<file path="config.mk">
export PLATFORM = asap7
export DESIGN_NAME = serial_add_sub
export DESIGN_NICKNAME = d
export VERILOG_FILES = /design/src/rtl/serial_add_sub.sv
export SDC_FILE = /design/constraint.sdc
export NUM_CORES = 1
export LEC_CHECK = 0
export BUFFER_PORTS_ARGS = -buffer_cell BUFx2_ASAP7_75t_R
export CELL_PAD_IN_SITES_DETAIL_PLACEMENT = 0
export CELL_PAD_IN_SITES_GLOBAL_PLACEMENT = 1
export CORE_MARGIN = 2.5
export CORE_UTILIZATION = 30
export CORNER = WC
export DETAILED_ROUTE_END_ITERATION = 7
export GPL_TIMING_DRIVEN = 0
export PLACE_DENSITY = 0.7
export SLEW_MARGIN = 10
export SYNTH_ARGS = -nofsm -noshare
export SYNTH_HDL_FRONTEND = slang
export SYNTH_SLANG_ARGS = --single-unit
</file>
<file path="constraint.sdc">
# times in ps, capacitances in fF
create_clock -name clk -period 460 [get_ports clk]
set_input_delay 69 -clock clk [delete_from_list [all_inputs] [get_ports clk]]
set_output_delay 69 -clock clk [all_outputs]
set_load 5 [all_outputs]
</file>
<file path="src/rtl/serial_add_sub.sv">
// Bit-serial adder/subtractor: one full adder/subtractor cell walks the operands
// LSB first, one bit per clock, behind valid/ready handshakes on both sides.
module serial_add_sub #(
  parameter int WIDTH = 8
) (
  input  logic             clk,
  input  logic             rst,
  input  logic             in_valid,
  output logic             in_ready,
  input  logic [WIDTH-1:0] a,
  input  logic [WIDTH-1:0] b,
  input  logic             cin,
  input  logic             mode,
  output logic             out_valid,
  input  logic             out_ready,
  output logic [WIDTH-1:0] result,
  output logic             cout_brw,
  output logic             ovf,
  output logic             busy,
  output logic [1:0]       dbg_state
);

  // Handshake: a transfer happens on a rising edge where valid and ready are both
  // high; valid may not depend on ready, and ready is registered on both ports.

  localparam int CW = (WIDTH > 2) ? $clog2(WIDTH) : 1;
  localparam logic [CW-1:0] LAST_BIT = CW'(WIDTH - 1);

  typedef enum logic [1:0] {
    IDLE = 2'd0,
    RUN  = 2'd1,
    DONE = 2'd2
  } state_e;

  state_e           state_q, state_d;
  logic [WIDTH-1:0] a_q, a_d;
  logic [WIDTH-1:0] b_q, b_d;
  logic [WIDTH-1:0] res_q, res_d;
  logic [CW-1:0]    cnt_q, cnt_d;
  logic             mode_q, mode_d;
  logic             c_q, c_d;
  logic             ovf_q, ovf_d;
  logic             in_ready_q, in_ready_d;
  logic             out_valid_q, out_valid_d;

  logic a_bit, b_bit, r_bit, c_next;

  always_comb begin
    a_bit  = a_q[cnt_q];
    b_bit  = b_q[cnt_q];
    r_bit  = a_bit ^ b_bit ^ c_q;
    c_next = mode_q ? ((~a_bit & b_bit) | (c_q & ~(a_bit ^ b_bit)))
                    : ((a_bit & b_bit)  | (c_q & (a_bit ^ b_bit)));

    state_d     = state_q;
    a_d         = a_q;
    b_d         = b_q;
    res_d       = res_q;
    cnt_d       = cnt_q;
    mode_d      = mode_q;
    c_d         = c_q;
    ovf_d       = ovf_q;
    in_ready_d  = in_ready_q;
    out_valid_d = out_valid_q;

    case (state_q)
      IDLE: begin
        if (in_ready_q && in_valid) begin
          a_d        = a;
          b_d        = b;
          mode_d     = mode;
          c_d        = cin;
          cnt_d      = '0;
          res_d      = '0;
          ovf_d      = 1'b0;
          in_ready_d = 1'b0;
          state_d    = RUN;
        end else begin
          // Ready comes up one cycle after re-entering IDLE, forcing an idle gap.
          in_ready_d = 1'b1;
        end
      end
      RUN: begin
        res_d = {r_bit, res_q[WIDTH-1:1]};
        c_d   = c_next;
        cnt_d = cnt_q + CW'(1);
        if (cnt_q == LAST_BIT) begin
          cnt_d       = '0;
          state_d     = DONE;
          out_valid_d = 1'b1;
          ovf_d       = mode_q ? ((a_bit != b_bit) && (r_bit != a_bit))
                               : ((a_bit == b_bit) && (r_bit != a_bit));
        end
      end
      DONE: begin
        if (out_ready) begin
          out_valid_d = 1'b0;
          state_d     = IDLE;
        end
      end
      default: begin
        state_d     = IDLE;
        out_valid_d = 1'b0;
        in_ready_d  = 1'b0;
      end
    endcase
  end

  always_ff @(posedge clk) begin
    if (rst) begin
      state_q     <= IDLE;
      a_q         <= '0;
      b_q         <= '0;
      res_q       <= '0;
      cnt_q       <= '0;
      mode_q      <= 1'b0;
      c_q         <= 1'b0;
      ovf_q       <= 1'b0;
      in_ready_q  <= 1'b1;
      out_valid_q <= 1'b0;
    end else begin
      state_q     <= state_d;
      a_q         <= a_d;
      b_q         <= b_d;
      res_q       <= res_d;
      cnt_q       <= cnt_d;
      mode_q      <= mode_d;
      c_q         <= c_d;
      ovf_q       <= ovf_d;
      in_ready_q  <= in_ready_d;
      out_valid_q <= out_valid_d;
    end
  end

  // Result-side outputs are masked so they read zero whenever out_valid is low.
  assign in_ready  = in_ready_q;
  assign out_valid = out_valid_q;
  assign result    = out_valid_q ? res_q : '0;
  assign cout_brw  = out_valid_q & c_q;
  assign ovf       = out_valid_q & ovf_q;
  assign busy      = (state_q != IDLE);
  assign dbg_state = state_q;

endmodule

</file>
==> summary.md, run 1 <==
| Metric | Value |
|---|---|
| Average via count per standard cell | `5.80` |
| Number of nets produced by synthesis | `243` |
| Routed length on M2 | `246 um` |
| Maximum number of buffers from clock root to sink | `2` |
| Number of failing hold endpoints at the final stage | `0` |
| Length of routed M4 wiring | `60 um` |
| Top Metal Used | `M5` |
| Congestion Overflow GR | `0` |
| Count of buffering cells on the critical path with inverters included | `2` |
| Die Outline Area | `211 um2` |
| Source of the worst hold timing path | `rst` |
| Setup crit end kind | `flip-flop` |
| CTS tree | `built` |
| Chip width | `14.5 um` |
| Via count of the first global-routing pass | `1833` |
| Crit-path max FO | `10` |
| Comb pwr share | `23.8%` |
| Final HPWL DP | `457 um` |
| Clk root buf | `BUFx2` |
| Nets | `286` |
| Crit path max-delay cell type | `DFFHQNx1` |
| Relative area change from synthesis to final layout | `19.6%` |
| Rel. slew slack | `67.0%` |
| Status | `completed` |
| Total I/O pin count | `37` |
| Worst reg2reg path startpoint | `cnt_q[1]` |
| Ratio of cells with drive above 1 in the final layout | `49.1%` |
| H-tree lvl count | `2` |
| Number of unique standard cell types used by synthesis | `28` |
| Biggest cell delay along the critical path | `121 ps` |
| Starting Density | `31.3%` |
| Top delay family on crit path | `compound AO/OA/AOI/OAI gates` |
| Design Area, Final | `32.7 um2` |
| Count of input and output buffers | `35` |
| R2R Setup Slk | `14 ps` |
| NetSw | `0.0000448 W` |
| Capture instance of the worst register-to-register path | `c_q` |
| Average wire per cell in the routed design | `1.75 um` |
| Min cycle time layout | `446 ps` |
| Maximum number of pins on one net before global-route repair | `11` |
| First-pass iteration count of the detailed router | `4` |
| Global-route usage over all layers | `3.36%` |
| CP Data Arrival Time | `503 ps` |
| Max-slew violation count | `0` |
| M3 wirelength from detailed routing | `253 um` |
| Placed inst area | `31.9 um2` |
| Number of diodes added for antenna fixing | `0` |
| Path type of the worst min-delay path | `in -> reg` |
| Mean Syn Cell Area | `0.124 um2` |
| Power share of the sequential group | `49.0%` |
| Clock Sink Count | `34` |
| DRC marker count from the first detailed-route iteration | `29` |
| Final cycle utilization of the critical path | `97.1%` |
| Setup TNS Final | `0 ps` |
| Routed Wire Length | `582 um` |
| Largest vdd supply drop | `1280 uV` |
| Worst skew pair latency | `78 ps` |
| Number of nets with antenna violations after detailed routing | `0` |
| Setup-violating endpoint count in the final report | `0` |
| End point of the most critical hold path | `dbg_state[0]` |
| Power density over the cells | `4900 nW/um2` |
| Core area | `87.2 um2` |
| TritonCTS buffer count | `5` |
| Chip Height | `14.5 um` |
| Data required time of the worst path | `517 ps` |
| Clock transition at the register clock pins on the worst setup and hold paths after CTS | `51 ps` |
| Unrepaired setup endpoints after global routing | `false` |
| Worst hold path stage count | `2` |
| Count of vias placed by the detailed router | `1931` |
| Share of synthesized area occupied by flip-flops and latches | `36.3%` |
| Startpoint Class | `flip-flop` |
| Slew at the pin with the worst max-slew slack | `106 ps` |
| Netlist area before placement | `27.3 um2` |
| CP Cell Sequence | `BUFx12f, INVx1, AO21x1, OAI22x1, OR2x2, AND4x1, OA31x2` |
| Kind of critical path | `reg -> reg` |
| Gate count of the mapped netlist | `221` |
| Leakage Power | `414 nW` |
| Max-capacitance violation count | `0` |
| Internal power contribution | `0.000115 W` |
| Maximum frequency from static timing analysis | `2240 MHz` |
| Commonest non-fill, non-tap cells in the layout | `BUFx2 (70), DFFHQNx1 (34), OA211x2 (24)` |
| Clock Power Share | `27.1%` |
| Residual DRC | `0` |
| Clock Skew | `7.26 ps` |
| Wire length of the first global-routing pass | `917 um` |
| Number of rows in the core area | `34` |
| Number of cell instances on the worst register-to-register path | `7` |
| Final estimated routing congestion in global placement | `0.527` |
| FF+latch count, synth | `34` |
| Most common cell after layout, fill and taps aside | `BUFx2` |
| Synth warn | `1` |
| Switching portion of total power | `28.0%` |
-- layout make-up --
class                           count  area [um2]
Timing Repair Buffer               36        2.62
Buffer                             31        2.54
Clock buffer                        8       0.758
Sequential cell                    34        9.91
Fill cell                         463        54.6
Tap cell                           68        1.98
Multi-Input combinational cell    138        14.1
Inverter                           18       0.802
-- state kept, by name (all words and copies together) (netlist names) --
name	cells
cnt_q	3
b_q	8
a_q	8
in_ready	1
mode_q	1
dbg_state	2
c_q	1
ovf_q	1
out_valid	1
res_q	8
-- through the flow --
stage / total power (W) / instances / hold slack (ps) / setup WS, ps / util, %
final: 0.000160 / 333 / 14.2 / 13.5 / 37.5
after global routing: 0.000166 / 333 / 9.72 / 0.760 / 37.5
after CTS: 0.000161 / 332 / 13.6 / 8.64 / 37.4
after detailed placement: 0.000120 / 324 / 108 / 17.0 / 36.5
after global placement: 0.000120 / 324 / 108 / 16.5 / 36.5
after floorplan: 0.000113 / 221 / 86.9 / 39.9 / -
-- logic make-up after synthesis --
family	count (synthesis)	share of synthesized area (%)
AO/OA/AOI/OAI	54	23.5
adder cells (fa/ha/maj)	1	0.480
buffers and inverters	49	12.2
flip-flops	34	36.3
AND/OR/NAND/NOR	83	27.5
-- routing by layer --
metal  GRT usage [%]  vias up
M5              1.10        0
M1                 -      821
M3              5.96       73
M2              7.26     1019
M6                 0        0
M4              2.20       18
M7                 0        -
-- synthesized netlist by cell type --
cell type | number | area (um2)
NOR3x1 | 1 | 0.160
AOI211x1 | 1 | 0.175
BUFx2 | 28 | 2.04
BUFx3 | 1 | 0.0875
INVx2 | 1 | 0.0583
OAI22x1 | 9 | 1.31
AND5x1 | 1 | 0.117
OA211x2 | 24 | 2.80
AND4x1 | 4 | 0.408
OR2x2 | 7 | 0.612
BUFx6f | 1 | 0.146
NAND2x2 | 1 | 0.146
MAJx2 | 1 | 0.131
OAI21x1 | 2 | 0.233
OA31x2 | 1 | 0.219
BUFx12f | 1 | 0.262
DFFHQNx1 | 34 | 9.91
AOI21x1 | 3 | 0.350
AO21x1 | 9 | 0.787
OR3x1 | 8 | 0.700
NOR2x1 | 15 | 1.31
AO221x1 | 1 | 0.146
OA21x2 | 4 | 0.408
OR4x1 | 2 | 0.204
AND3x1 | 6 | 0.525
AND2x2 | 16 | 1.40
NAND2x1 | 22 | 1.92
INVx1 | 17 | 0.744
-- timing repair --
item / 4_1_cts / 5_1_grt
endpoints found under the setup margin: 0 / 1
gates resized for setup: 0 / 0
setup buffers: 0 / 1
hold buffers: 0 / 0
-- power groups by stage --
stage	clock network [W]	registers, W	logic (W)
2_1_floorplan	0	0.0000809	0.0000319
3_3_place_gp	0	0.0000814	0.0000381
3_5_place_dp	0	0.0000814	0.0000383
4_1_cts	0.0000444	0.0000785	0.0000385
5_1_grt	0.0000467	0.0000788	0.0000404
6_report	0.0000434	0.0000785	0.0000382
-- how the worst max path moves through the flow --
stage / start / to / slack, ps / depth (start not counted)
2_1_floorplan: dbg_state[0] / a_q[0] / 40 / 6
6_report: cnt_q[1] / c_q / 14 / 7
4_1_cts: cnt_q[1] / c_q / 9 / 7
5_1_grt: cnt_q[1] / c_q / 0.8 / 7
3_5_place_dp: cnt_q[1] / c_q / 17 / 7
3_3_place_gp: cnt_q[1] / c_q / 16 / 7
(Power assumes the default switching activity.)
==> run 2, diff against run 1 <==
--- a/config.mk
+++ b/config.mk
@@ -16,3 +16,2 @@
 export PLACE_DENSITY = 0.7
-export SLEW_MARGIN = 10
 export SYNTH_ARGS = -nofsm -noshare
==> constraint.sdc (replaced) <==
# times in ps, capacitances in fF
create_clock -name clk -period 460 [get_ports clk]
set_input_delay 23 -clock clk [delete_from_list [all_inputs] [get_ports clk]]
set_output_delay 23 -clock clk [all_outputs]
set_load 5 [all_outputs]
==> run 2 against run 1 <==
- power is 0.12% higher
- sequential cell count unchanged
- die area unchanged
- critical path depth did not move
- worst setup slack better by 0.82 ps
- sequential power hardly changed
- highest routed layer unchanged
- non-clock buffer count is 4 higher
- cell count is 1.2% higher
- clock skew is 0.30 ps lower
- count of clock-buffer cells in the layout unchanged
- clock power barely moved
- routed wire length rose by 0.17%
==> summary.md, run 2 (synthesized netlist as in run 1, its figures left out) <==
| Metric | Value |
|---|---|
| Data required time of the worst path | `517 ps` |
| H-tree lvl count | `2` |
| Length of routed M4 wiring | `58 um` |
| Relative area change from synthesis to final layout | `20.7%` |
| Final estimated routing congestion in global placement | `0.527` |
| Kind of critical path | `reg -> reg` |
| CP Data Arrival Time | `503 ps` |
| Maximum frequency from static timing analysis | `2240 MHz` |
| Core area | `87.2 um2` |
| TritonCTS buffer count | `5` |
| Number of rows in the core area | `34` |
| Count of buffering cells on the critical path with inverters included | `2` |
| CTS tree | `built` |
| Worst path depth | `7` |
| Largest registers in the final layout | `a_q (8), b_q (8), res_q (8)` |
| Max-capacitance violation count | `0` |
| Via count of the first global-routing pass | `1854` |
| Count of input and output buffers | `35` |
| Nets | `290` |
| Clock transition at the register clock pins on the worst setup and hold paths after CTS | `50 ps` |
| Number of diodes added for antenna fixing | `0` |
| Largest vdd supply drop | `1280 uV` |
| Congestion Overflow GR | `0` |
| Setup-violating endpoint count in the final report | `0` |
| Min cycle time layout | `446 ps` |
| Rel. slew slack | `67.8%` |
| DRC marker count from the first detailed-route iteration | `41` |
| Startpoint Class | `flip-flop` |
| Average wire per cell in the routed design | `1.73 um` |
| Most common cell after layout, fill and taps aside | `BUFx2` |
| Filler-free cell count of the finished design | `337` |
| Die Outline Area | `211 um2` |
| Crit path max-delay cell type | `DFFHQNx1` |
| Setup TNS Final | `0 ps` |
| Path type of the worst min-delay path | `in -> reg` |
| Chip Height | `14.5 um` |
| Residual DRC | `0` |
| Maximum number of pins on one net before global-route repair | `11` |
| Chip width | `14.5 um` |
| Clock Skew | `6.96 ps` |
| Starting Density | `31.3%` |
| Top delay family on crit path | `compound AO/OA/AOI/OAI gates` |
| Slew at the pin with the worst max-slew slack | `103 ps` |
| Biggest cell delay along the critical path | `121 ps` |
| Total I/O pin count | `37` |
| Crit-path max FO | `10` |
| Count of vias placed by the detailed router | `1926` |
| Number of failing hold endpoints at the final stage | `0` |
| CP Cell Sequence | `BUFx12f, INVx1, AO21x1, OAI22x1, OR2x2, AND4x1, OA31x2` |
| Worst skew pair latency | `78 ps` |
| Final HPWL DP | `457 um` |
| Wire length of the first global-routing pass | `926 um` |
| Ratio of cells with drive above 1 in the final layout | `49.8%` |
| Average via count per standard cell | `5.72` |
| Max-slew violation count | `0` |
| Number of cell instances on the worst register-to-register path | `7` |
| Worst hold path stage count | `3` |
| Unrepaired setup endpoints after global routing | `false` |
| Post-placement cell count | `324` |
| Routed Wire Length | `583 um` |
| Setup crit end kind | `flip-flop` |
| Maximum number of buffers from clock root to sink | `2` |
| Power density over the cells | `4860 nW/um2` |
| First-pass iteration count of the detailed router | `3` |
| Leakage Power | `419 nW` |
| Routed length on M2 | `250 um` |
| Clock Sink Count | `34` |
| Global-route usage over all layers | `3.39%` |
| Final cycle utilization of the critical path | `96.9%` |
| Number of nets with antenna violations after detailed routing | `0` |
| M3 wirelength from detailed routing | `252 um` |
| Status | `completed` |
| Commonest non-fill, non-tap cells in the layout | `BUFx2 (74), DFFHQNx1 (34), OA211x2 (24)` |
| Clk root buf | `BUFx2` |
[run 2: layer usage]
metal  vias to the layer above  track usage, %  part of all wire (%)
M1                         829               -                     -
M2                        1021            7.33                    43
M3                          58            5.99                    43
M4                          18            2.23                   9.9
M5                           0            1.10                   3.6
M6                           0               0                     0
M7                           -               0                     0
[run 2: report_power, final]
part | switching (W) | total, W | internal (W)
Sequential | 0.00000352 | 0.0000785 | 0.0000749
Combinational | 0.0000184 | 0.0000385 | 0.0000198
Clock | 0.0000228 | 0.0000433 | 0.0000205
Total | 0.0000447 | 0.000160 | 0.000115
[run 2: final timing paths]
check | from | endpoint | slack [ps]
hold / removal | rst | in_ready | 8
setup reg to reg | cnt_q[1] | c_q | 14
hold reg to reg | res_q[0] | res_q[0] | 108
setup / recovery | cnt_q[1] | c_q | 14
[run 2: timing repair]
item | CTS | global route
endpoints found under the hold margin | 4 | 0
resized for setup | 0 | 0
hold buffers | 4 | 0
endpoints found under the setup margin | 0 | 1
setup buffers | 0 | 1
[run 2: through the flow]
step / hold WS (ps) / worst slack (ps) / power, W / area, um2 / util [%]
floorplan: 40.9 / 39.9 / 0.000113 / 27.3 / -
global placement: 62.5 / 16.5 / 0.000120 / 31.9 / 36.5
detailed placement: 62.1 / 17.0 / 0.000120 / 31.9 / 36.5
CTS: 6.87 / 8.64 / 0.000162 / 32.9 / 37.7
global route: 3.08 / 0.760 / 0.000166 / 33.0 / 37.8
finish: 7.56 / 14.4 / 0.000160 / 33.0 / 37.8
[run 2: worst min-delay path, cell delays in order]
cell and delay, ps:
BUFx2 24, BUFx2 36, AO21x1 30
[run 2: cell type report]
class | count | area, um2
buffer | 31 | 2.54
fill | 464 | 54.3
tap | 68 | 1.98
clock buffer | 8 | 0.758
sequential | 34 | 9.91
timing repair buffer | 40 | 2.92
inverter | 18 | 0.802
multi-input combinational | 138 | 14.1
==> run 3, diff against run 2 <==
- clock period: 460 -> 450 ps (I/O delays scaled with it)
==> run 3 against run 2 <==
- power increased by 2.3%
- cell area is 0.44% higher
- critical endpoint unchanged
- largest power group unchanged
- sequential share of layout area shrank 0.13 points
- cell count up 0.30%
- critical path type unchanged
- core utilization grew 0.17 points
- sequential cell count unchanged
- combinational power increased by 3%
- worst hold slack lost 0.42 ps
==> summary.md, run 3 (synthesized netlist as in run 1, its figures left out) <==
| Metric | Value |
|---|---|
| Largest vdd supply drop | `1310 uV` |
| Average wire per cell in the routed design | `1.72 um` |
| Die Outline Area | `211 um2` |
| Count of vias placed by the detailed router | `1934` |
| Via count of the first global-routing pass | `1870` |
| Final cycle utilization of the critical path | `97.2%` |
| Most common cell after layout, fill and taps aside | `BUFx2` |
| Min cycle time layout | `437 ps` |
| Starting Density | `31.3%` |
| Startpoint Class | `flip-flop` |
| Max-capacitance violation count | `0` |
| Max-slew violation count | `0` |
| Clock transition at the register clock pins on the worst setup and hold paths after CTS | `51 ps` |
| H-tree lvl count | `2` |
| Final HPWL DP | `457 um` |
| Global-route usage over all layers | `3.41%` |
| Unrepaired setup endpoints after global routing | `false` |
| Capture instance of the worst register-to-register path | `c_q` |
| CTS tree | `built` |
| Count of input and output buffers | `35` |
| First-pass iteration count of the detailed router | `4` |
| Status | `completed` |
| Worst hold slack across all endpoints | `7.14 ps` |
| Source of the worst hold timing path | `rst` |
| Kind of critical path | `reg -> reg` |
| Crit-path max FO | `6` |
| DRC marker count from the first detailed-route iteration | `53` |
| Path type of the worst min-delay path | `in -> reg` |
| Clock Sink Count | `34` |
| CP Data Arrival Time | `494 ps` |
| Maximum number of pins on one net before global-route repair | `11` |
| Maximum frequency from static timing analysis | `2290 MHz` |
| Total I/O pin count | `37` |
| Relative area change from synthesis to final layout | `21.2%` |
| Core area | `87.2 um2` |
| Number of rows in the core area | `34` |
| Number of cell instances on the worst register-to-register path | `7` |
| TritonCTS buffer count | `5` |
| Data required time of the worst path | `507 ps` |
| Clock Skew | `7.12 ps` |
| Clk root buf | `BUFx2` |
| Commonest non-fill, non-tap cells in the layout | `BUFx2 (74), DFFHQNx1 (34), OA211x2 (24)` |
| Worst hold path stage count | `3` |
| Leakage Power | `423 nW` |
| End point of the most critical hold path | `in_ready` |
| Worst skew pair latency | `78 ps` |
| Nets | `291` |
| Slew at the pin with the worst max-slew slack | `103 ps` |
| Number of diodes added for antenna fixing | `0` |
| Setup-violating endpoint count in the final report | `0` |
| Rel. slew slack | `67.9%` |
| Number of nets with antenna violations after detailed routing | `0` |
| Setup TNS Final | `0 ps` |
| Residual DRC | `0` |
| Congestion Overflow GR | `0` |
| Maximum number of buffers from clock root to sink | `2` |
| Chip Height | `14.5 um` |
| Number of failing hold endpoints at the final stage | `0` |
| Chip width | `14.5 um` |
| Routed Wire Length | `583 um` |
| Ratio of cells with drive above 1 in the final layout | `50.0%` |
| Post_cts resized | `0` |
| Worst reg2reg path startpoint | `cnt_q[1]` |
| Wire length of the first global-routing pass | `930 um` |
| Average via count per standard cell | `5.72` |
| Power density over the cells | `4950 nW/um2` |
| Largest registers in the final layout | `a_q (8), b_q (8), res_q (8)` |
| R2R Setup Slk | `13 ps` |
| Final estimated routing congestion in global placement | `0.527` |
| Setup crit end kind | `flip-flop` |
run 3: changes by cell type in the layout (fill, tap and decap cells not counted), sizes merged:
| cell | before | now |
|---|---|---|
| BUF | 79 | 80 |
run 3: per-layer routing:
layer	vias to the layer above	global-route usage, %	routed length, um
M2	1023	7.36	248
M6	0	0	0
M1	831	-	-
M3	62	6.03	254
M4	18	2.23	58
M5	0	1.10	20
M7	-	0	0
run 3: critical path: stages, from the launching register on:
cell and delay, ps:
DFFHQNx1 113, BUFx6f 42, AND2x2 29, AO21x1 35
OAI22x1 54, OR2x2 54, AND4x1 48, OA31x2 40
run 3: cell type report:
cell class / count / area (um2)
buffer: 31 / 2.54
clock buffer: 8 / 0.758
fill: 466 / 54.1
inverter: 18 / 0.802
multi-input combinational: 138 / 14.1
sequential: 34 / 9.91
tap: 68 / 1.98
timing repair buffer: 41 / 3.06
run 3: worst max path at each step:
stage                             from     end  cells after the start
after floorplan           dbg_state[0]  a_q[0]                      6
after global placement        cnt_q[1]     c_q                      7
after detailed placement      cnt_q[1]     c_q                      7
after CTS                     cnt_q[1]     c_q                      7
after global routing          cnt_q[1]     c_q                      7
final                         cnt_q[1]     c_q                      7
run 3: timing repair:
item | in CTS | in global routing
pin swaps | 0 | 1
hold buffers | 4 | 0
setup endpoints to repair | 1 | 1
cloned | 0 | 0
setup buffers | 2 | 0
hold endpoints to repair | 4 | 0
run 3: power breakdown:
part           leakage, nW  internal [W]  switching (W)
Combinational          320     0.0000204      0.0000188
Sequential            92.0     0.0000765     0.00000355
Clock                 11.8     0.0000209      0.0000233
Total                  423      0.000118      0.0000457
run 3: stage by stage:
stage | std cells | cell area, um2 | util [%] | total power (W) | worst slack, ps
2_1_floorplan | 221 | 27.3 | - | 0.000115 | 29.9
3_3_place_gp | 324 | 31.9 | 36.5 | 0.000122 | 6.48
3_5_place_dp | 324 | 31.9 | 36.5 | 0.000122 | 7.05
4_1_cts | 338 | 33.1 | 38.0 | 0.000165 | 12.3
5_1_grt | 338 | 33.1 | 38.0 | 0.000170 | 0.918
6_report | 338 | 33.1 | 38.0 | 0.000164 | 12.6
